This design was run with modified .lib files in place of the original ASAP7 PDK's. Gate delays, capacitances and power were changed (see the excerpt below), so these are not the results of the original ASAP7. The PDK's .lef, .gds and wire RC files are unchanged.

===== src/rtl/escalonador_datapath_if.sv =====
// Requester bus plus control-FSM handshake shared by the round-robin scheduler.
// slave = scheduler side, master = requesters / control FSM side.
interface escalonador_datapath_if #(
    parameter int NREQ = 4,
    parameter int W    = 16
);
    logic [NREQ-1:0]   req;
    logic [NREQ*W-1:0] req_x;
    logic [NREQ-1:0]   gnt;
    logic [NREQ-1:0]   ack;
    logic [W-1:0]      resp_y;
    logic              resp_err;
    logic              inicio;
    logic [W-1:0]      x_out;
    logic              done;
    logic [W-1:0]      y_in;
    logic              busy;

    modport master (
        output req, req_x, done, y_in,
        input  gnt, ack, resp_y, resp_err, inicio, x_out, busy
    );

    modport slave (
        input  req, req_x, done, y_in,
        output gnt, ack, resp_y, resp_err, inicio, x_out, busy
    );
endinterface


===== src/rtl/escalonador_datapath.sv =====
// Round-robin scheduler sharing one BOBC datapath among NREQ requesters,
// with a watchdog that aborts a job whose done never arrives.
module escalonador_datapath #(
    parameter int NREQ    = 4,
    parameter int W       = 16,
    parameter int TIMEOUT = 32
) (
    input  logic                    ck,
    input  logic                    rst,
    escalonador_datapath_if.slave   bus
);
    localparam int IDXW = (NREQ > 1) ? $clog2(NREQ) : 1;
    localparam int TW   = $clog2(TIMEOUT);

    localparam logic [1:0] IDLE   = 2'd0;
    localparam logic [1:0] LAUNCH = 2'd1;
    localparam logic [1:0] WAIT   = 2'd2;
    localparam logic [1:0] RESP   = 2'd3;

    logic [1:0]      state_q, state_d;
    logic [IDXW-1:0] ptr_q, ptr_d;
    logic [IDXW-1:0] idx_q, idx_d;
    logic [TW-1:0]   timer_q, timer_d;
    logic [W-1:0]    x_q, x_d;
    logic [W-1:0]    y_q, y_d;
    logic            err_q, err_d;

    logic [IDXW-1:0] pick;
    logic [IDXW:0]   cand;
    logic            found;
    logic [NREQ-1:0] own;

    // First requester at or after ptr, wrapping modulo NREQ.
    always_comb begin
        pick  = ptr_q;
        found = 1'b0;
        cand  = '0;
        for (int unsigned i = 0; i < NREQ; i++) begin
            cand = {1'b0, ptr_q} + (IDXW+1)'(i);
            if (cand >= (IDXW+1)'(NREQ)) cand = cand - (IDXW+1)'(NREQ);
            if (!found && bus.req[cand[IDXW-1:0]]) begin
                found = 1'b1;
                pick  = cand[IDXW-1:0];
            end
        end
    end

    always_comb begin
        state_d = state_q;
        ptr_d   = ptr_q;
        idx_d   = idx_q;
        timer_d = timer_q;
        x_d     = x_q;
        y_d     = y_q;
        err_d   = err_q;
        case (state_q)
            IDLE: begin
                if (|bus.req) begin
                    idx_d   = pick;
                    x_d     = bus.req_x[pick*W +: W];
                    state_d = LAUNCH;
                end
            end
            LAUNCH: begin
                timer_d = '0;
                state_d = WAIT;
            end
            WAIT: begin
                // done takes priority over the watchdog expiring in the same cycle
                if (bus.done) begin
                    y_d     = bus.y_in;
                    err_d   = 1'b0;
                    state_d = RESP;
                end else if (timer_q == TW'(TIMEOUT-1)) begin
                    y_d     = '0;
                    err_d   = 1'b1;
                    state_d = RESP;
                end else begin
                    timer_d = timer_q + 1'b1;
                end
            end
            RESP: begin
                ptr_d   = (idx_q == IDXW'(NREQ-1)) ? '0 : idx_q + 1'b1;
                state_d = IDLE;
            end
            default: state_d = IDLE;
        endcase
    end

    always_ff @(posedge ck or negedge rst) begin
        if (!rst) begin
            state_q <= IDLE;
            ptr_q   <= '0;
            idx_q   <= '0;
            timer_q <= '0;
            x_q     <= '0;
            y_q     <= '0;
            err_q   <= 1'b0;
        end else begin
            state_q <= state_d;
            ptr_q   <= ptr_d;
            idx_q   <= idx_d;
            timer_q <= timer_d;
            x_q     <= x_d;
            y_q     <= y_d;
            err_q   <= err_d;
        end
    end

    assign own          = NREQ'(1) << idx_q;
    assign bus.gnt      = (state_q != IDLE) ? own : '0;
    assign bus.ack      = (state_q == RESP) ? own : '0;
    assign bus.resp_y   = (state_q == RESP) ? y_q : '0;
    assign bus.resp_err = (state_q == RESP) & err_q;
    assign bus.inicio   = (state_q == LAUNCH);
    assign bus.x_out    = x_q;
    assign bus.busy     = (state_q != IDLE);
endmodule


===== src/flat_wrapper.sv =====
// flat-port wrapper written by rule: the top's interface ports become plain ports
module escalonador_datapath_flat 
#(
    parameter int NREQ    = 4,
    parameter int W       = 16,
    parameter int TIMEOUT = 32
)
  (ck, rst, bus_req, bus_req_x, bus_done, bus_y_in, bus_gnt, bus_ack, bus_resp_y, bus_resp_err, bus_inicio, bus_x_out, bus_busy);
  escalonador_datapath_if #(.NREQ(NREQ), .W(W)) bus_i ();
  input  logic ck;
  input  logic rst;
  input wire logic [$bits(bus_i.req)-1:0] bus_req;
  input wire logic [$bits(bus_i.req_x)-1:0] bus_req_x;
  input wire logic [$bits(bus_i.done)-1:0] bus_done;
  input wire logic [$bits(bus_i.y_in)-1:0] bus_y_in;
  output wire logic [$bits(bus_i.gnt)-1:0] bus_gnt;
  output wire logic [$bits(bus_i.ack)-1:0] bus_ack;
  output wire logic [$bits(bus_i.resp_y)-1:0] bus_resp_y;
  output wire logic [$bits(bus_i.resp_err)-1:0] bus_resp_err;
  output wire logic [$bits(bus_i.inicio)-1:0] bus_inicio;
  output wire logic [$bits(bus_i.x_out)-1:0] bus_x_out;
  output wire logic [$bits(bus_i.busy)-1:0] bus_busy;
  assign bus_i.req = bus_req;
  assign bus_i.req_x = bus_req_x;
  assign bus_i.done = bus_done;
  assign bus_i.y_in = bus_y_in;
  assign bus_gnt = bus_i.gnt;
  assign bus_ack = bus_i.ack;
  assign bus_resp_y = bus_i.resp_y;
  assign bus_resp_err = bus_i.resp_err;
  assign bus_inicio = bus_i.inicio;
  assign bus_x_out = bus_i.x_out;
  assign bus_busy = bus_i.busy;
  escalonador_datapath #(.NREQ(NREQ), .W(W), .TIMEOUT(TIMEOUT)) u_core (.ck(ck), .rst(rst), .bus(bus_i));
endmodule

===== config.mk =====
export PLATFORM = asap7
export DESIGN_NAME = escalonador_datapath_flat
export DESIGN_NICKNAME = d
export VERILOG_FILES = /design/src/rtl/escalonador_datapath_if.sv /design/src/rtl/escalonador_datapath.sv /design/src/flat_wrapper.sv
export SDC_FILE = /design/constraint.sdc
export NUM_CORES = 1
export LEC_CHECK = 0
export BUFFER_PORTS_ARGS = -buffer_cell BUFx2_ASAP7_75t_R
export CAP_MARGIN = 20
export CORE_ASPECT_RATIO = 1.75
export CORE_MARGIN = 1.5
export CORE_UTILIZATION = 45
export CORNER = TC
export CTS_BUF_LIST = BUFx8_ASAP7_75t_R BUFx16f_ASAP7_75t_R
export CTS_CLUSTER_DIAMETER = 10
export CTS_CLUSTER_SIZE = 28
export DETAILED_ROUTE_END_ITERATION = 12
export GPL_TIMING_DRIVEN = 0
export MAX_ROUTING_LAYER = M5
export PLACE_DENSITY = 0.79
export SYNTH_ARGS = -nofsm -noshare
export SYNTH_HDL_FRONTEND = slang
export SYNTH_SLANG_ARGS = --single-unit
export TC_NLDM_LIB_FILES = /design/modified/asap7sc7p5t_AO_RVT_TT_nldm_211120.lib /design/modified/asap7sc7p5t_INVBUF_RVT_TT_nldm_220122.lib /design/modified/asap7sc7p5t_OA_RVT_TT_nldm_211120.lib /design/modified/asap7sc7p5t_SIMPLE_RVT_TT_nldm_211120.lib /design/modified/asap7sc7p5t_SEQ_RVT_TT_nldm_220123.lib

===== constraint.sdc =====
# times in ps, capacitances in fF
create_clock -name ck -period 261 [get_ports ck]
set_clock_uncertainty 5 [all_clocks]
set_input_delay 52.2 -clock ck [delete_from_list [all_inputs] [get_ports ck]]
set_output_delay 52.2 -clock ck [all_outputs]
set_load 3 [all_outputs]

===== asap7_excerpts/config.mk =====
# From asap7/config.mk (excerpt)
# The design's config.mk overrides what is set with ?=.
export DONT_USE_CELLS          = *x1p*_ASAP7* *xp*_ASAP7*
export DONT_USE_CELLS          += SDF* ICG*
export IO_PLACER_H             ?= M4
export IO_PLACER_V             ?= M5
export PLACE_DENSITY ?= 0.60
export MIN_ROUTING_LAYER       ?= M2
export MIN_CLK_ROUTING_LAYER   ?= M4
export MAX_ROUTING_LAYER       ?= M7

===== asap7_excerpts/tech.lef =====
# From asap7/lef/asap7_tech_1x_201209.lef (excerpt)
LAYER M1
  TYPE ROUTING ;
  DIRECTION VERTICAL ;
  PITCH 0.036 ;
  WIDTH 0.018 ;
END M1
LAYER M2
  TYPE ROUTING ;
  DIRECTION HORIZONTAL ;
  WIDTH 0.018 ;
  PITCH 0.045 0.036 ;
END M2
LAYER M3
  TYPE ROUTING ;
  DIRECTION VERTICAL ;
  PITCH 0.036 ;
  WIDTH 0.018 ;
END M3
LAYER M4
  TYPE ROUTING ;
  DIRECTION HORIZONTAL ;
  PITCH 0.048 ;
  WIDTH 0.024 ;
END M4
LAYER M5
  TYPE ROUTING ;
  DIRECTION VERTICAL ;
  PITCH 0.048 ;
  WIDTH 0.024 ;
END M5
LAYER M6
  TYPE ROUTING ;
  DIRECTION HORIZONTAL ;
  PITCH 0.064 ;
  WIDTH 0.032 ;
END M6
LAYER M7
  TYPE ROUTING ;
  DIRECTION VERTICAL ;
  PITCH 0.064 ;
  WIDTH 0.032 ;
  TYPE ROUTING ;
  DIRECTION VERTICAL ;
END M7
# From asap7/lef/asap7sc7p5t_28_R_1x_220121a.lef (excerpt)
SITE asap7sc7p5t
  CLASS CORE ;
  SIZE 0.054 BY 0.270 ;
END asap7sc7p5t

===== asap7_excerpts/setRC.tcl =====
# From asap7/setRC.tcl (excerpt)
# Resistance in kohm and capacitance in fF, per um of wire. Final timing uses extracted values instead.
set_layer_rc -layer M2 -resistance 4.62311E-02 -capacitance 1.84542E-01
set_layer_rc -layer M3 -resistance 3.63251E-02 -capacitance 1.53955E-01
set_layer_rc -layer M4 -resistance 2.03083E-02 -capacitance 1.89434E-01
set_layer_rc -layer M5 -resistance 1.93005E-02 -capacitance 1.71593E-01
set_layer_rc -layer M6 -resistance 1.18619E-02 -capacitance 1.76146E-01
set_layer_rc -layer M7 -resistance 1.25311E-02 -capacitance 1.47030E-01
set_wire_rc -signal -resistance 3.23151E-02 -capacitance 1.73323E-01
set_wire_rc -clock -resistance 5.13971E-02 -capacitance 1.44549E-01

===== asap7_excerpts/modified/cells.lib =====
/* modified .lib (not the original values) */
/* Excerpt of the modified library that the flow read. It holds, for a selection of cell families,
   the type with the most total area after synthesis of run 1. It also covers part of the worst
   setup path after layout of run 1. Delay tables are given for some arcs of that path, cut to the
   rows and columns near its slews and loads. Further tables are examples, with their first few
   index points only. All files have the units and conditions of the first. Everything else is left
   out. */
/* /design/modified/asap7sc7p5t_AO_RVT_TT_nldm_211120.lib (modified) */
library (asap7sc7p5t_AO_RVT_TT_nldm_211120) {
  delay_model : table_lookup;
  capacitive_load_unit (1,ff);
  leakage_power_unit : "1pW";
  time_unit : "1ps";
  voltage_unit : "1V";
  input_threshold_pct_fall : 50;
  input_threshold_pct_rise : 50;
  nom_voltage : 0.7;
  output_threshold_pct_fall : 50;
  output_threshold_pct_rise : 50;
  slew_lower_threshold_pct_fall : 10;
  slew_lower_threshold_pct_rise : 10;
  slew_upper_threshold_pct_fall : 90;
  slew_upper_threshold_pct_rise : 90;
  lu_table_template (delay_template_7x7_x1) {
    variable_1 : input_net_transition;
    variable_2 : total_output_net_capacitance;
  }
  power_lut_template (power_template_7x7_x1) {
    variable_1 : input_transition_time;
    variable_2 : total_output_net_capacitance;
  }
  cell (AO32x1_ASAP7_75t_R) {
    area : 0.11664;
    leakage_power () {
      value : 55.9056;
    }
    pin (Y) {
      direction : output;
      function : "(A1 * A2 * A3) + (B1 * B2)";
      timing () {
        related_pin : "A1";
        timing_sense : positive_unate;
        timing_type : combinational;
        cell_rise (delay_template_7x7_x1) {
          index_1 ("5, 10");
          index_2 ("0.72, 1.44");
          values ( \
            "16.3145, 19.0203", \
            "17.2679, 20.0133" \
          );
        }
      }
      internal_power () {
        related_pin : "B2";
        when : "(!A1 * !A2 * !A3 * B1)";
        rise_power (power_template_7x7_x1) {
          index_1 ("5, 10");
          index_2 ("0.72, 1.44, 2.88");
          values ( \
            "0.0565032, 0.0585525, 0.0606639", \
            "0.055115, 0.0571406, 0.0593054" \
          );
        }
      }
    }
    pin (A1) {
      direction : input;
      capacitance : 0.512447;
      rise_capacitance : 0.508481;
      fall_capacitance : 0.512447;
    }
    pin (A2) {
      direction : input;
      capacitance : 0.425209;
      rise_capacitance : 0.425209;
      fall_capacitance : 0.421446;
    }
    pin (A3) {
      direction : input;
      capacitance : 0.474634;
      rise_capacitance : 0.474634;
      fall_capacitance : 0.470272;
    }
    pin (B1) {
      direction : input;
      capacitance : 0.451912;
      rise_capacitance : 0.451912;
      fall_capacitance : 0.451898;
    }
    pin (B2) {
      direction : input;
      capacitance : 0.409156;
      rise_capacitance : 0.409156;
      fall_capacitance : 0.403383;
    }
  }
}
/* /design/modified/asap7sc7p5t_INVBUF_RVT_TT_nldm_220122.lib (modified) */
library (asap7sc7p5t_INVBUF_RVT_TT_nldm_211120) {
  lu_table_template (delay_template_7x7_x1) {
    variable_1 : input_net_transition;
    variable_2 : total_output_net_capacitance;
  }
  cell (BUFx2_ASAP7_75t_R) {
    area : 0.0729;
    leakage_power () {
      value : 105.048;
    }
    pin (Y) {
      direction : output;
      function : "A";
    }
    pin (A) {
      direction : input;
      capacitance : 0.496879;
      rise_capacitance : 0.496879;
      fall_capacitance : 0.496834;
    }
  }
  cell (BUFx3_ASAP7_75t_R) {
    area : 0.08748;
    pin (Y) {
      direction : output;
      function : "A";
      timing () {
        related_pin : "A";
        timing_sense : positive_unate;
        timing_type : combinational;
        cell_fall (delay_template_7x7_x1) {
          index_1 ("10, 20, 40, 80");
          index_2 ("1.44, 2.88");
          values ( \
            "13.7497, 15.4248", \
            "16.5169, 18.1773", \
            "21.1715, 22.9182", \
            "27.6015, 29.4807" \
          );
        }
      }
    }
    pin (A) {
      direction : input;
      capacitance : 0.585519;
      rise_capacitance : 0.585519;
      fall_capacitance : 0.585496;
    }
  }
  cell (INVx1_ASAP7_75t_R) {
    area : 0.04374;
    leakage_power () {
      value : 27.6258;
    }
    pin (Y) {
      direction : output;
      function : "!A";
      timing () {
        related_pin : "A";
        timing_sense : negative_unate;
        timing_type : combinational;
        cell_rise (delay_template_7x7_x1) {
          index_1 ("5, 10");
          index_2 ("0.72, 1.44, 2.88");
          values ( \
            "4.76593, 6.79046, 10.7471", \
            "6.00256, 8.01497, 11.9459" \
          );
        }
      }
    }
    pin (A) {
      direction : input;
      capacitance : 0.743914;
      rise_capacitance : 0.743914;
      fall_capacitance : 0.743576;
    }
  }
}
/* /design/modified/asap7sc7p5t_OA_RVT_TT_nldm_211120.lib (modified) */
library (asap7sc7p5t_OA_RVT_TT_nldm_211120) {
  lu_table_template (delay_template_7x7_x1) {
    variable_1 : input_net_transition;
    variable_2 : total_output_net_capacitance;
  }
  cell (OA222x2_ASAP7_75t_R) {
    area : 0.17496;
    leakage_power () {
      value : 102.17;
    }
    pin (Y) {
      direction : output;
      function : "(A1 * B1 * C1) + (A1 * B1 * C2) + (A1 * B2 * C1) + (A1 * B2 * C2) + (A2 * B1 * C1) + (A2 * B1 * C2) + (A2 * B2 * C1) + (A2 * B2 * C2)";
      timing () {
        related_pin : "A1";
        timing_sense : positive_unate;
        timing_type : combinational;
        cell_rise (delay_template_7x7_x1) {
          index_1 ("5, 10, 20");
          index_2 ("1.44, 2.88");
          values ( \
            "18.3511, 20.8727", \
            "19.1081, 21.6339", \
            "20.7098, 23.2338" \
          );
        }
      }
    }
    pin (A1) {
      direction : input;
      capacitance : 0.553727;
      rise_capacitance : 0.553616;
      fall_capacitance : 0.553727;
    }
    pin (A2) {
      direction : input;
      capacitance : 0.512704;
      rise_capacitance : 0.506307;
      fall_capacitance : 0.512704;
    }
    pin (B1) {
      direction : input;
      capacitance : 0.511921;
      rise_capacitance : 0.511921;
      fall_capacitance : 0.50586;
    }
    pin (B2) {
      direction : input;
      capacitance : 0.468977;
      rise_capacitance : 0.468106;
      fall_capacitance : 0.468977;
    }
    pin (C1) {
      direction : input;
      capacitance : 0.515573;
      rise_capacitance : 0.515573;
      fall_capacitance : 0.508754;
    }
    pin (C2) {
      direction : input;
      capacitance : 0.484276;
      rise_capacitance : 0.484276;
      fall_capacitance : 0.483925;
    }
  }
}
/* /design/modified/asap7sc7p5t_SIMPLE_RVT_TT_nldm_211120.lib (modified) */
library (asap7sc7p5t_SIMPLE_RVT_TT_nldm_211120) {
  lu_table_template (delay_template_7x7_x1) {
    variable_1 : input_net_transition;
    variable_2 : total_output_net_capacitance;
  }
  power_lut_template (power_template_7x7_x1) {
    variable_1 : input_transition_time;
    variable_2 : total_output_net_capacitance;
  }
  cell (AND2x2_ASAP7_75t_R) {
    area : 0.08748;
    leakage_power () {
      value : 70.3994;
    }
    pin (Y) {
      direction : output;
      function : "(A * B)";
      timing () {
        related_pin : "B";
        timing_sense : positive_unate;
        timing_type : combinational;
        cell_rise (delay_template_7x7_x1) {
          index_1 ("10, 20, 40");
          index_2 ("1.44, 2.88");
          values ( \
            "20.6212, 24.1545", \
            "23.6083, 27.1155", \
            "28.6019, 32.1949" \
          );
        }
      }
      internal_power () {
        related_pin : "B";
        rise_power (power_template_7x7_x1) {
          index_1 ("5, 10, 20");
          index_2 ("1.44, 2.88");
          values ( \
            "0.140078, 0.146419", \
            "0.137372, 0.143644", \
            "0.132498, 0.136138" \
          );
        }
      }
    }
    pin (A) {
      direction : input;
      capacitance : 0.449493;
      rise_capacitance : 0.449493;
      fall_capacitance : 0.437196;
    }
    pin (B) {
      direction : input;
      capacitance : 0.489479;
      rise_capacitance : 0.489203;
      fall_capacitance : 0.489479;
    }
  }
  cell (NAND2x1_ASAP7_75t_R) {
    area : 0.08748;
    leakage_power () {
      value : 50.1795;
    }
    pin (Y) {
      direction : output;
      function : "(!A) + (!B)";
      timing () {
        related_pin : "A";
        timing_sense : negative_unate;
        timing_type : combinational;
        cell_rise (delay_template_7x7_x1) {
          index_1 ("5, 10, 20");
          index_2 ("0.72, 1.44");
          values ( \
            "6.53757, 8.40502", \
            "7.61827, 9.54702", \
            "9.92294, 11.8153" \
          );
        }
      }
    }
    pin (A) {
      direction : input;
      capacitance : 1.13871;
      rise_capacitance : 1.13871;
      fall_capacitance : 1.09707;
    }
    pin (B) {
      direction : input;
      capacitance : 1.13888;
      rise_capacitance : 1.13717;
      fall_capacitance : 1.13888;
    }
  }
  cell (NOR2x1_ASAP7_75t_R) {
    area : 0.08748;
    leakage_power () {
      value : 34.4664;
    }
    pin (Y) {
      direction : output;
      function : "(!A * !B)";
      timing () {
        related_pin : "A";
        timing_sense : negative_unate;
        timing_type : combinational;
        cell_rise (delay_template_7x7_x1) {
          index_1 ("5, 10, 20");
          index_2 ("2.88, 5.76");
          values ( \
            "10.4527, 16.9645", \
            "11.3752, 17.8991", \
            "12.9988, 19.539" \
          );
        }
      }
    }
    pin (A) {
      direction : input;
      capacitance : 0.991346;
      rise_capacitance : 0.954106;
      fall_capacitance : 0.991346;
    }
    pin (B) {
      direction : input;
      capacitance : 1.00701;
      rise_capacitance : 1.00701;
      fall_capacitance : 1.00456;
    }
  }
  cell (OR2x2_ASAP7_75t_R) {
    area : 0.08748;
    leakage_power () {
      value : 99.1228;
    }
    pin (Y) {
      direction : output;
      function : "(A) + (B)";
      timing () {
        related_pin : "A";
        timing_sense : positive_unate;
        timing_type : combinational;
        cell_rise (delay_template_7x7_x1) {
          index_1 ("5, 10");
          index_2 ("1.44, 2.88, 5.76");
          values ( \
            "17.5687, 20.7722, 26.5029", \
            "19.2439, 22.4625, 28.1959" \
          );
        }
      }
    }
    pin (A) {
      direction : input;
      capacitance : 0.567523;
      rise_capacitance : 0.554913;
      fall_capacitance : 0.567523;
    }
    pin (B) {
      direction : input;
      capacitance : 0.583256;
      rise_capacitance : 0.583256;
      fall_capacitance : 0.581906;
    }
  }
  cell (TIEHIx1_ASAP7_75t_R) {
    area : 0.04374;
    leakage_power () {
      value : 0.543636;
    }
    pin (H) {
      direction : output;
      function : "1";
    }
  }
  cell (XNOR2x2_ASAP7_75t_R) {
    area : 0.16038;
    leakage_power () {
      value : 115.903;
    }
    pin (Y) {
      direction : output;
      function : "(A * B) + (!A * !B)";
      timing () {
        related_pin : "A";
        timing_sense : positive_unate;
        timing_type : combinational;
        when : "B";
        cell_rise (delay_template_7x7_x1) {
          index_1 ("5, 10, 20");
          index_2 ("1.44, 2.88");
          values ( \
            "14.9705, 17.4971", \
            "15.7599, 18.286", \
            "17.2968, 19.8146" \
          );
        }
      }
    }
    pin (A) {
      direction : input;
      capacitance : 1.08937;
      rise_capacitance : 1.0846;
      fall_capacitance : 1.08937;
    }
    pin (B) {
      direction : input;
      capacitance : 1.05319;
      rise_capacitance : 1.05319;
      fall_capacitance : 0.936062;
    }
  }
}
/* /design/modified/asap7sc7p5t_SEQ_RVT_TT_nldm_220123.lib (modified) */
library (asap7sc7p5t_SEQ_RVT_TT_nldm_220123) {
  lu_table_template (delay_template_7x7) {
    variable_1 : input_net_transition;
    variable_2 : total_output_net_capacitance;
  }
  power_lut_template (passive_power_template_7x1) {
    variable_1 : input_transition_time;
  }
  cell (DFFASRHQNx1_ASAP7_75t_R) {
    area : 0.37908;
    leakage_power () {
      value : 176.019;
    }
    pin (QN) {
      direction : output;
      function : "IQN";
      timing () {
        related_pin : "CLK";
        timing_sense : non_unate;
        timing_type : rising_edge;
        cell_fall (delay_template_7x7) {
          index_1 ("5, 10, 20");
          index_2 ("1.44, 2.88, 5.76");
          values ( \
            "62.2023, 71.9212, 86.2905", \
            "64.048, 73.7716, 88.1407", \
            "67.6421, 77.3676, 91.7393" \
          );
        }
      }
    }
    pin (CLK) {
      direction : input;
      capacitance : 0.59714;
      rise_capacitance : 0.59714;
      fall_capacitance : 0.594814;
      internal_power () {
        when : "(!D * !RESETN * !SETN * !QN)";
        rise_power (passive_power_template_7x1) {
          index_1 ("5, 10, 20");
          values ( \
            "0.240313, 0.237697, 0.233305" \
          );
        }
      }
    }
    pin (D) {
      direction : input;
      capacitance : 0.724566;
      rise_capacitance : 0.724566;
      fall_capacitance : 0.720794;
    }
    pin (RESETN) {
      direction : input;
      capacitance : 0.954329;
      rise_capacitance : 0.954329;
      fall_capacitance : 0.951148;
    }
    pin (SETN) {
      direction : input;
      capacitance : 1.39249;
      rise_capacitance : 1.38964;
      fall_capacitance : 1.39249;
    }
    ff (IQN,IQNN) {
      clear : "!SETN";
      clocked_on : "CLK";
      next_state : "!D";
      preset : "!RESETN";
    }
  }
}

# results with the modified .lib
# After elaboration in Yosys (flattened, before gate mapping)
# Cells that the tools add are included.
word_totals:
  regBits: 44
  inputBits: 87
classes:
  add_sub_neg: 9
  magnitude_cmp: 8
  n_eq_ne: 9
  shift: 2
  n_mux: 34
  n_bitwise: 1
  n_reduce_logical: 15
ops:
  columns: ["operator", "count"]
  rows:
  - ["variable part select 64 x 7 -> 16 bit", 1]
  - ["2-to-1 mux 16 bit", 3]
  - ["2-to-1 mux 2 bit", 12]
  - ["< comparator 2 x 3 -> 1 bit, second input constant", 4]
  - ["2-to-1 mux 5 bit", 2]
  - ["one-hot mux 5 bit (2 select lines)", 1]
  - [">= comparator 3 bit, second input constant", 3]
  - ["2-to-1 mux 1 bit", 9]
  - ["binary-select mux 1 bit (select 2 bit)", 4]
  - ["2-to-1 mux 4 bit", 2]
  - ["one-hot mux 2 bit (4 select lines)", 1]
  - ["subtractor 2 x 1 -> 2 bit, second input constant", 4]
  - ["adder 2 x 2 -> 3 bit, second input constant", 2]
  - ["== test 2 bit, second input constant", 3]
  - ["AND reduction 2 bit", 3]
  - ["nonzero test 2 bit", 3]
  - ["adder 5 x 1 -> 5 bit, second input constant", 1]
  - ["== test 5 bit, second input constant", 1]
  - ["!= test 2 bit, second input constant", 2]
  - ["OR reduction 4 bit", 1]
  - ["left shift 1 x 2 -> 4 bit, first input constant", 1]
  - ["adder 2 x 1 -> 3 bit, second input constant", 1]
  - [">= comparator 2 x 3 -> 1 bit, second input constant", 1]
  - ["logical AND 1 bit", 3]
  - ["other kinds (8)", 10]

# Longest topological paths before layout
# Gate-level depths: netlist of run 1.
logic_depth:
  ltp_word: 15
  ltp_mapped: 9

# Worst setup path after synthesis of run 1
# OpenSTA, ideal clock, no wires.
synth_timing:
  path_type: "register to register"
  from: "reg u_core.ptr_q[0]"
  to: "reg u_core.x_q[1], in the netlist u_core.bus.x_out[1]"
  setup_ps: 19.8
  t_arrival_ps: 221.9
  slack_ps: 14.2
  stages_incl_launch_ff: 8
  n_path_buf: 2
  period_less_slack_ps: 246.8
  cell_sequence: "DFFASRHQNx1 > AO22x1 > NAND2x1 > BUFx2 > BUFx2 > AND3x1 > AO21x1 > OA222x2"
synth_via:
  elab_chain_len: 15
synth_rtl:
  columns: ["item", "line_no", "source"]
  rows:
  - ["start, declared", "escalonador_datapath.sv:21", "logic [IDXW-1:0] ptr_q, ptr_d;"]
  - ["start signal, assigned", "escalonador_datapath.sv:101", "ptr_q <= ptr_d;"]
  - ["parallel branches: the longest is 13 deep, another holds adder 2 x 1 -> 3 bit", null, null]
  - ["2-to-1 mux 2 bit (*)", "escalonador_datapath.sv:41", "if (!found && bus.req[cand[IDXW-1:0]]) begin"]
  - ["variable part select 64 x 7 -> 16 bit (*)", "escalonador_datapath.sv:60", "x_d = bus.req_x[pick*W +: W];"]
  - ["end signal, assigned", "escalonador_datapath.sv:96", "x_q <= '0;"]
  - ["end signal, assigned", "escalonador_datapath.sv:104", "x_q <= x_d;"]
  - ["end, declared", "escalonador_datapath.sv:24", "logic [W-1:0] x_q, x_d;"]
# Mark *: on every way between the ends. The select of a mux whose other input is x is not followed.
# A chain may end at the register's enable or synchronous reset.

# Final worst setup path of run 1
layout_timing:
  from: "reg u_core.state_q[1]"
  to: "out bus_resp_y[5]"
layout_via:
  elab_chain_len: 2
layout_rtl:
  columns: ["item", "line_no", "source"]
  rows:
  - ["start, declared", "escalonador_datapath.sv:20", "logic [1:0] state_q, state_d;"]
  - ["start signal, assigned", "escalonador_datapath.sv:100", "state_q <= state_d;"]
  - ["== test 2 bit", "escalonador_datapath.sv:113", "assign bus.resp_y = (state_q == RESP) ? y_q : '0;"]
  - ["2-to-1 mux 16 bit", "escalonador_datapath.sv:113", null]
  - ["end, declared", "flat_wrapper.sv:18", "output wire logic [$bits(bus_i.resp_y)-1:0] bus_resp_y;"]
# Every way passes these cells.

# Cells and area after synthesis of run 1, for the excerpt's cell types
synth_cells_by_type:
  columns: ["cell", "count", "total_area_um2"]
  rows:
  - ["DFFASRHQNx1", 44, 16.680]
  - ["AND2x2", 31, 2.712]
  - ["AO32x1", 20, 2.333]
  - ["INVx1", 44, 1.925]
  - ["BUFx2", 26, 1.895]
  - ["OA222x2", 7, 1.225]
  - ["OR2x2", 12, 1.050]
  - ["NAND2x1", 9, 0.787]
  - ["NOR2x1", 5, 0.437]
  - ["BUFx3", 2, 0.175]
  - ["XNOR2x2", 1, 0.160]
  - ["TIEHIx1", 1, 0.044]
  - ["types not in the excerpt (17)", 106, 11.183]
  - ["all cells", 308, 40.605]

# Cell delays on the worst setup path of the routed design of run 1
# With extracted wires. A load is pins plus wire; the timer also models wire resistance, so a delay can differ from the table's value at that load.
layout_path_start:
  path_type: "register to output"
  launch_clock_arrival_ps: 35.3
layout_arcs:
  columns: ["cell", "pins", "edge_in_out", "input_wire_delay_ps", "in_slew_ps", "fanout", "load_cap_fF", "cell_delay_ps", "out_arrival_ps"]
  rows:
  - ["DFFASRHQNx1", "CLK -> QN", "rise -> fall", 0.0, 14.8, 2, 1.79, 68.1, 103.4]
  - ["BUFx3", "A -> Y", "fall -> fall", 0.1, 32.8, 2, 1.90, 20.0, 123.4]
  - ["NOR2x1", "A -> Y", "fall -> rise", 0.2, 7.5, 5, 3.78, 12.8, 136.4]
  - ["BUFx3", "A -> Y", "rise -> rise", 0.2, 22.4, 10, 7.54, 22.0, 158.7]
  - ["AND2x2", "B -> Y", "rise -> rise", 1.3, 21.0, 1, 0.67, 22.0, 182.0]
  - ["BUFx2", "A -> Y", "rise -> rise", 0.1, 8.4, 1, 3.22, 16.6, 198.7]
layout_path_end:
  t_arrival_ps: 199.1
  t_required_ps: 203.8
  slack_ps: 4.7

# results with the modified .lib
==> results.sh, run 1 <==
export IMPL_drc=0
export IMPL_synth_top_cell_area_share_pct=41.1
export IMPL_grt_max_degree=45
export IMPL_cp_max_fo=10
export IMPL_clock_fmax_mhz=3900
export IMPL_hpwl_um=859
export IMPL_maxSlewViolCount=0
export IMPL_yosysTopAreaCell="DFFASRHQNx1"
export IMPL_setup_violations_final=0
export IMPL_overflow=0
export IMPL_syn_area_per_cell_um2=0.132
export IMPL_cts_hold_buf=0
export IMPL_holdPathStages=2
export IMPL_die_height_um=15.6
export IMPL_synthToLayoutAreaGrowth_pct=37.8
export IMPL_tightest_slew_ps=198
export IMPL_routedWlPerCell_um=1.74
export IMPL_cts_sinks=44
export IMPL_drive_above_1_share_pct=49.5
export IMPL_total_power_mw=1.19
export IMPL_row_count=46
export IMPL_utilization_pct=63.2
export IMPL_period_share_pct=98.2
export IMPL_startpoint_type="register"
export IMPL_synth_cells=308
export IMPL_setup_ws_ps=4.70
export IMPL_dr_pass1_iters=4
export IMPL_first_iter_violations=97
export IMPL_post_place_ws_ps=-7.90
export IMPL_fin_tns_setup_ps=0
export IMPL_vias=3504
export IMPL_yosysWarnings=1
export IMPL_synth_area_top_cells="DFFASRHQNx1, AND2x2, AND3x1"
export IMPL_synth_area_um2=40.6
export IMPL_criticalPathCategory="register to primary output"
export IMPL_die_area_um2=158
export IMPL_io_pin_count=130
export IMPL_ys_types=29
export IMPL_routed_wl_um=1020
export IMPL_clk_latency_ps=36
export IMPL_status="finished clean"
export IMPL_grt_setup_unrepaired="true"
export IMPL_vias_per_cell=6.01
export IMPL_cts_buffers_inserted=5
export IMPL_power_leakage_nw=25.4
export IMPL_worstPathRequired_ps=204
export IMPL_max_vdd_ir_drop_mv=4.16
export IMPL_gp_congestion=0.576
export IMPL_ys_ff_latch=44
export IMPL_coreArea_um2=88.5
export IMPL_hold_ws_ps=23.2
export IMPL_hold_path_class="primary input to register"
export IMPL_finalHoldViolCount=0
export IMPL_nNetsFinal=577
export IMPL_grt_pass1_vias=3537
export IMPL_p_per_area_nw_per_um2=21300
export IMPL_n_antenna_cell=0
export IMPL_relSlewSlack_pct=38.0
export IMPL_start_util_pct=45.9
export IMPL_clockBufferDepth=2
export IMPL_r2r_cells=7
export IMPL_cts_tree="built"
export IMPL_crit_arrival_ps=199
export IMPL_track_usage_pct=10.2
export IMPL_ant_nets=0
export IMPL_die_width_um=10.2
export IMPL_htreeDepth=2
export IMPL_seq_area_frac_synth_pct=41.1
export IMPL_endpoint_kind="primary output"
export IMPL_cts_reportedPaths_clkPinSlew_ps=15
export IMPL_cap_violations=0
export IMPL_grt_pass1_wl_um=1610
export IMPL_port_buffers=128
export IMPL_cts_root_buffer="BUFx8"
export IMPL_min_period_ps=256
where the power goes:
| part | switching [mW] | internal [mW] | total [mW] |
|---|---|---|---|
| combinational | 0.423 | 0.307 | 0.731 |
| sequential | 0.0417 | 0.300 | 0.342 |
| clock | 0.0781 | 0.0431 | 0.121 |
| total | 0.543 | 0.650 | 1.19 |
cells in the final DEF, fill, tap and decap left out, types with 10 or more instances in the layout:
master and instances:
AND2x2 31, AND3x1 29, AO21x1 26, AO32x1 20, BUFx2 150, BUFx3 10, DFFASRHQNx1 44, INVx1 45
OR2x2 12, TIEHIx1 44
cell usage after synthesis:
| library cell | count |
|---|---|
| TIEHIx1 | 1 |
| OR2x2 | 12 |
| DFFASRHQNx1 | 44 |
| INVx1 | 44 |
| OA222x2 | 7 |
| AOI21x1 | 1 |
| OA211x2 | 9 |
| AO32x1 | 20 |
| NOR2x1 | 5 |
| BUFx3 | 2 |
| NOR3x1 | 1 |
| AO221x2 | 5 |
| XNOR2x2 | 1 |
| OR5x1 | 1 |
| NAND2x1 | 9 |
| AO221x1 | 4 |
| BUFx6f | 4 |
| AOI22x1 | 1 |
| OR3x1 | 6 |
| AO22x1 | 1 |
| AND2x2 | 31 |
| OAI21x1 | 6 |
| AND3x1 | 29 |
| BUFx2 | 26 |
| OR2x6 | 1 |
| OA21x2 | 5 |
| OR4x1 | 5 |
| BUFx12f | 1 |
| AO21x1 | 26 |
logic make-up after synthesis:
family                 count (synthesis)  share of synthesized area, %
AND/OR/NAND/NOR                      100                          22.2
AO/OA/AOI/OAI                         85                          24.3
buffers and inverters                 77                          11.9
flip-flops                            44                          41.1
XOR/XNOR                               1                         0.395
other                                  1                         0.108
repair_timing:
item / 4_1_cts / 5_1_grt
hold endpoints to repair: 0 / 0
setup endpoints to repair: 25 / 18
gates resized for setup: 2 / 2
setup buffers: 4 / 0
metal layers:
metal	up-vias	global-route usage [%]	share of wire, %	wire, um
M7	-	-	0	0
M6	0	-	0	0
M5	0	4.87	8.9	91
M4	68	2.62	8.4	85
M3	217	16.7	51	517
M2	1830	13.8	32	323
M1	1389	-	-	-
worst max-delay path, cell delays in order, from the launching register on:
cell and delay [ps]:
DFFASRHQNx1 68, BUFx3 20, NOR2x1 13, BUFx3 22
AND2x2 22, BUFx2 17
registers in the layout, indices dropped and copies added (netlist names):
register / count
u_core.timer_q: 5
u_core.idx_q: 2
u_core.ptr_q: 2
u_core.y_q: 16
u_core.bus.x_out: 16
u_core.state_q: 2
u_core.err_q: 1
layout make-up:
type | count | area, um2
tap | 92 | 2.68
clock buffer | 5 | 0.875
inverter | 44 | 1.92
fill | 521 | 32.6
sequential | 44 | 16.7
timing repair buffer | 132 | 9.68
tie | 44 | 1.92
clock inverter | 3 | 0.190
buffer | 33 | 2.97
multi-input combinational | 186 | 19.0
per-stage QoR:
step,std cells,instance area [um2]
5_1_grt,583,56.0
3_3_place_gp,571,54.5
3_5_place_dp,571,54.5
6_report,583,56.0
2_1_floorplan,351,42.5
4_1_cts,583,55.9
worst paths after layout:
check                           slack, ps              start                 to
worst max register to register          8  u_core.state_q[1]       u_core.err_q
worst min-delay path                   23        bus_y_in[5]      u_core.y_q[5]
max in group asynchronous             170                rst      u_core.y_q[9]
worst max-delay path                    5  u_core.state_q[1]      bus_resp_y[5]
min in group asynchronous              26                rst      u_core.y_q[4]
worst min register to register         51  u_core.timer_q[4]  u_core.timer_q[4]
(Power assumes the default switching activity.)
==> run 2, diff against run 1 <==
BUFFER_PORTS_ARGS = -buffer_cell BUFx3_ASAP7_75t_R   (was -buffer_cell BUFx2_ASAP7_75t_R)
MAX_ROUTING_LAYER = default   (was M5)
PLACE_DENSITY = 0.82   (was 0.79)
clock period = 210 ps   (was 261 ps; I/O delays follow)
# results with the modified .lib
==> run 2 against run 1 <==
Worst setup slack worse by 32 ps. Sequential power is 22% higher. Highest routed layer unchanged. Clock-buffer cell count up 1. Wire length rose by 21%. Total power up 52%. Worst hold slack got worse by 19 ps. Critical endpoint is now bus_ack[2]. Combinational power up 68%. Critical path type unchanged. Non-clock buffer count rose by 44. The run now ends with setup timing unresolved. Largest cell class is now non-clock buffers. Die area did not move. Critical path depth is the same.
==> results.sh, run 2 (synthesis gave the netlist of run 1 again) <==
export IMPL_crit_arrival_ps=190
export IMPL_n_antenna_cell=0
export IMPL_p_per_area_nw_per_um2=27000
export IMPL_hpwl_um=879
export IMPL_die_height_um=15.6
export IMPL_grt_busiest_layer="M3"
export IMPL_endpoint_kind="primary output"
export IMPL_mostFrequentLayoutCell="BUFx3"
export IMPL_cts_sinks=44
export IMPL_cts_buffers_inserted=5
export IMPL_drc=0
export IMPL_period_share_pct=113
export IMPL_grt_pass1_vias=3803
export IMPL_vias=3862
export IMPL_overflow=0
export IMPL_fin_area_um2=67.3
export IMPL_regArea_um2=16.7
export IMPL_die_width_um=10.2
export IMPL_p_sw_share_pct=44.0
export IMPL_reg2reg_to="u_core.bus.x_out[13]"
export IMPL_track_usage_pct=8.85
export IMPL_finalHoldViolCount=0
export IMPL_use_m4_pct=3.46
export IMPL_clockPowerShare_pct=9.5
export IMPL_dr_pass1_iters=4
export IMPL_place_area_um2=56.9
export IMPL_criticalPathCategory="register to primary output"
export IMPL_grt_max_degree=45
export IMPL_r2r_cells=10
export IMPL_pwr_share_comb_pct=67.5
export IMPL_multiInputGateArea_um2=20.8
export IMPL_min_period_ps=237
export IMPL_violations="setup timing"
export IMPL_ant_nets=0
export IMPL_gp_congestion=0.536
export IMPL_first_iter_violations=116
export IMPL_nFillCells=422
export IMPL_row_count=46
export IMPL_status="finished, violations left"
export IMPL_maxSlewViolCount=0
export IMPL_worstPathRequired_ps=163
export IMPL_die_area_um2=158
export IMPL_cp_max_fo=6
export IMPL_utilization_pct=76.0
export IMPL_cts_tree="built"
export IMPL_rr_startpoint="u_core.state_q[0]"
export IMPL_clock_fmax_mhz=4220
export IMPL_cts_reportedPaths_clkPinSlew_ps=15
export IMPL_routedWlPerCell_um=1.96
export IMPL_setup_ws_ps=-26.9
export IMPL_clockBufferDepth=2
export IMPL_cts_root_buffer="BUFx8"
export IMPL_p_switching_uw=799
export IMPL_m2_usage_pct=14.9
export IMPL_start_util_pct=45.9
export IMPL_relSlewSlack_pct=56.5
export IMPL_startpoint_type="register"
export IMPL_p_seq_share_pct=23.0
export IMPL_post_place_ws_ps=-40.0
export IMPL_synthToLayoutAreaGrowth_pct=65.7
export IMPL_hold_path_class="primary input to async pin"
export IMPL_worstSetupStartpoint="u_core.state_q[1]"
export IMPL_routed_wl_um=1230
export IMPL_htreeDepth=2
export IMPL_nNetsFinal=622
export IMPL_io_pin_count=130
export IMPL_grt_setup_unrepaired="true"
export IMPL_clk_latency_ps=38
export IMPL_coreArea_um2=88.5
export IMPL_hold_ws_ps=4.42
export IMPL_setup_violations_final=47
export IMPL_grt_pass1_wl_um=1790
export IMPL_cp_endpoint="bus_ack[2]"
export IMPL_power_leakage_nw=42.6
export IMPL_vias_per_cell=6.15
export IMPL_drive_above_1_share_pct=55.4
export IMPL_total_power_mw=1.82
export IMPL_p_int_mw=1.02
export IMPL_cts_hold_buf=0
export IMPL_worst_r2r_setup_slack_ps=-19
export IMPL_max_vdd_ir_drop_mv=6.57
export IMPL_port_buffers=128
export IMPL_use_m3_pct=20.2
export IMPL_tightest_slew_ps=139
export IMPL_final_cell_mix="BUFx3, BUFx6f, DFFASRHQNx1, TIEHIx1, INVx1"
export IMPL_cap_violations=0
## run 2: cell types whose count changed in the layout (fill, tap and decap cells not counted), moves of 2 or more
cell and change:
BUFx2 -147, AND2x2 -22, NOR2x2 +2, BUFx6f +42, NAND2x2 +4, BUFx12f +4
AND2x4 +22, BUFx3 +142, NOR2x1 -2, INVx1 -3, BUFx4f +3, NAND2x1 -4
## run 2: cell type report
type	count	area share, %
Tap cell	92	3.99
Sequential cell	44	24.8
Buffer	23	4.77
Timing Repair Buffer	186	27.8
Clock buffer	6	1.78
Tie cell	44	2.86
Clock inverter	2	0.173
Multi-Input combinational cell	187	30.9
Inverter	44	2.97
## run 2: metal layers
| layer | part of all wire, % | wire length, um | up-vias |
|---|---|---|---|
| M1 | - | - | 1481 |
| M2 | 28 | 339 | 2025 |
| M3 | 55 | 679 | 286 |
| M4 | 11 | 130 | 70 |
| M5 | 6.3 | 77 | 0 |
| M6 | 0 | 0 | 0 |
| M7 | 0 | 0 | - |
## run 2: worst min path at each step
stage | endpoint | slack [ps] | cells past startpoint
5_1_grt | u_core.y_q[2] | 8 | 1
2_1_floorplan | u_core.bus.x_out[0] | 14 | 0
6_report | u_core.y_q[2] | 4 | 1
4_1_cts | u_core.timer_q[2] | 11 | 1
3_3_place_gp | u_core.timer_q[4] | 52 | 1
3_5_place_dp | u_core.timer_q[4] | 52 | 1
## run 2: power by group through the flow
stage | Clock [mW] | Combinational (mW) | Sequential [mW]
2_1_floorplan | 0 | 0.741 | 0.429
3_3_place_gp | 0 | 0.931 | 0.434
6_report | 0.173 | 1.23 | 0.417
4_1_cts | 0.175 | 1.08 | 0.418
3_5_place_dp | 0 | 0.946 | 0.436
5_1_grt | 0.182 | 1.28 | 0.422
## run 2: critical path: stages, from the launching register on
cell and delay [ps]:
DFFASRHQNx1 65, BUFx3 21, NOR2x2 12, BUFx6f 14, AND3x1 23, BUFx3 16
## run 2: timing repair
item                       4_1_cts  5_1_grt
gates resized for setup         75       38
setup endpoints to repair       58       63
setup buffers                   28       25
cloned                           2        7
pin swaps                       16       31
## run 2: per-stage QoR
step / setup TNS, ps / cells
2_1_floorplan: -406 / 351
3_3_place_gp: -775 / 571
3_5_place_dp: -872 / 571
4_1_cts: -818 / 600
5_1_grt: -1049 / 628
6_report: -820 / 628
==> run 3, diff against run 2 <==
==> constraint.sdc (replaced) <==
# times in ps, capacitances in fF
create_clock -name ck -period 210 [get_ports ck]
set_clock_uncertainty 5 [all_clocks]
set_input_delay 21 -clock ck [delete_from_list [all_inputs] [get_ports ck]]
set_output_delay 21 -clock ck [all_outputs]
set_load 3 [all_outputs]
# results with the modified .lib
==> run 3 against run 2 <==
The run still ends with setup timing unresolved. Wire length shrank 1.5%. Maximum frequency grew 3.2%. Worst hold slack lost 2.5 ps. Critical endpoint is now u_core.bus.x_out[11]. Largest power group unchanged.
==> results.sh, run 3 (synthesis gave the netlist of run 1 again) <==
export IMPL_startpoint_type="register"
export IMPL_grt_max_degree=45
export IMPL_port_buffers=128
export IMPL_htreeDepth=2
export IMPL_cts_buffers_inserted=5
export IMPL_first_iter_violations=124
export IMPL_cts_root_buffer="BUFx8"
export IMPL_io_pin_count=130
export IMPL_gp_congestion=0.536
export IMPL_p_per_area_nw_per_um2=26200
export IMPL_crit_arrival_ps=256
export IMPL_die_area_um2=158
export IMPL_worstPathRequired_ps=236
export IMPL_violations="setup timing"
export IMPL_clock_fmax_mhz=4360
export IMPL_place_area_um2=56.9
export IMPL_routed_wl_um=1210
export IMPL_cp_max_fo=7
export IMPL_tightest_slew_ps=136
export IMPL_power_leakage_nw=40.7
export IMPL_wl_m4_um=120
export IMPL_die_height_um=15.6
export IMPL_min_period_ps=229
export IMPL_drive_above_1_share_pct=55.2
export IMPL_row_count=46
export IMPL_overflow=0
export IMPL_grt_setup_unrepaired="true"
export IMPL_hpwl_um=879
export IMPL_clk_latency_ps=37
export IMPL_wl_m2_um=347
export IMPL_track_usage_pct=8.71
export IMPL_synthToLayoutAreaGrowth_pct=63.2
export IMPL_endpoint_kind="register"
export IMPL_fin_area_um2=66.3
export IMPL_clockBufferDepth=2
export IMPL_nNetsFinal=622
export IMPL_hold_path_class="primary input to register"
export IMPL_relSlewSlack_pct=57.5
export IMPL_die_width_um=10.2
export IMPL_final_cell_mix="BUFx3, INVx1, DFFASRHQNx1, TIEHIx1, BUFx6f"
export IMPL_grt_pass1_vias=3829
export IMPL_setup_violations_final=38
export IMPL_path_cells="OR3x1, OA21x2, AO32x1, OR2x6, BUFx12f, AO221x1, OA211x2"
export IMPL_slowest_delay_ps=68
export IMPL_wl_m3_um=661
export IMPL_hold_ws_ps=1.96
export IMPL_vias=3842
export IMPL_regArea_um2=16.7
export IMPL_multiInputGateArea_um2=20.7
export IMPL_finalHoldViolCount=0
export IMPL_routedWlPerCell_um=1.93
export IMPL_slowest_stage="DFFASRHQNx1"
export IMPL_cts_tree="built"
export IMPL_grt_pass1_wl_um=1780
export IMPL_criticalPathCategory="register to register"
export IMPL_coreArea_um2=88.5
export IMPL_dr_pass1_iters=4
export IMPL_max_vdd_ir_drop_mv=6.33
export IMPL_n_antenna_cell=0
export IMPL_status="finished, violations left"
export IMPL_vias_per_cell=6.12
export IMPL_setup_ws_ps=-19.5
export IMPL_cap_violations=0
export IMPL_cts_sinks=44
export IMPL_ant_nets=0
export IMPL_start_util_pct=45.9
export IMPL_nFillCells=431
export IMPL_cts_reportedPaths_clkPinSlew_ps=16
export IMPL_drc=0
export IMPL_maxSlewViolCount=0
export IMPL_period_share_pct=109
export IMPL_mostFrequentLayoutCell="BUFx3"
run 3: cell count changes in the layout (fill, tap and decap cells not counted), moves of 2 or more:
cell,delta
AND2x2,+2
AND2x4,-2
BUFx2,+18
BUFx3,-3
BUFx4f,-3
BUFx6f,-13
INVx1,+2
INVx2,-2
run 3: critical path, delay by kind of cell, from the launching register on:
kind	cells	cell delay [ps]
and+or+nand+nor	2	61
AOI/OAI and AO/OA	4	74
DFF	1	68
buffers and inverters	1	14
run 3: final timing paths:
| check | from | to | slack [ps] | cells after the start |
|---|---|---|---|---|
| worst max-delay path | u_core.ptr_q[1] | u_core.bus.x_out[11] | -19 | 7 |
| worst min-delay path | bus_req_x[1] | u_core.bus.x_out[1] | 2 | 3 |
| worst max register to register | u_core.ptr_q[1] | u_core.bus.x_out[11] | -19 | 7 |
| worst min register to register | u_core.timer_q[4] | u_core.timer_q[4] | 51 | 1 |
| max in group asynchronous | rst | u_core.bus.x_out[4] | 151 | 3 |
| min in group asynchronous | rst | u_core.timer_q[4] | 8 | 3 |
run 3: area by class of cell:
class,instances,share of cell area (%)
tie,44,2.90
tap,92,4.05
timing repair buffer,186,26.9
sequential,44,25.2
clock buffer,6,1.80
multi-input combinational,187,31.3
inverter,44,2.99
clock inverter,2,0.176
buffer,23,4.66
run 3: where the power goes:
group / internal [mW] / switching (mW)
combinational: 0.518 / 0.624
sequential: 0.373 / 0.0466
clock: 0.0719 / 0.100
total: 0.963 / 0.771
run 3: timing repair:
item,CTS,global route
gates cloned,2,3
setup endpoints to repair,53,58
pin swaps,9,11
hold buffers,17,2
hold endpoints to repair,60,8
resized for setup,57,34
setup buffers,22,13
run 3: metal layers:
metal	GRT usage, %	vias to the layer above	part of all wire, %
M1	-	1481	-
M2	14.7	2011	29
M3	20.0	279	55
M4	3.22	71	9.9
M5	4.07	0	6.7
M6	0	0	0
M7	0	-	0
run 3: stage by stage:
step / worst slack [ps] / setup TNS [ps] / power, mW / instances / utilization (%)
2_1_floorplan: -31.4 / -406 / 1.17 / 351 / -
3_3_place_gp: -38.3 / -700 / 1.36 / 571 / 64.3
3_5_place_dp: -40.0 / -765 / 1.38 / 571 / 64.3
4_1_cts: -28.0 / -393 / 1.63 / 611 / 71.4
5_1_grt: -23.0 / -489 / 1.80 / 628 / 74.9
6_report: -19.5 / -290 / 1.73 / 628 / 74.9
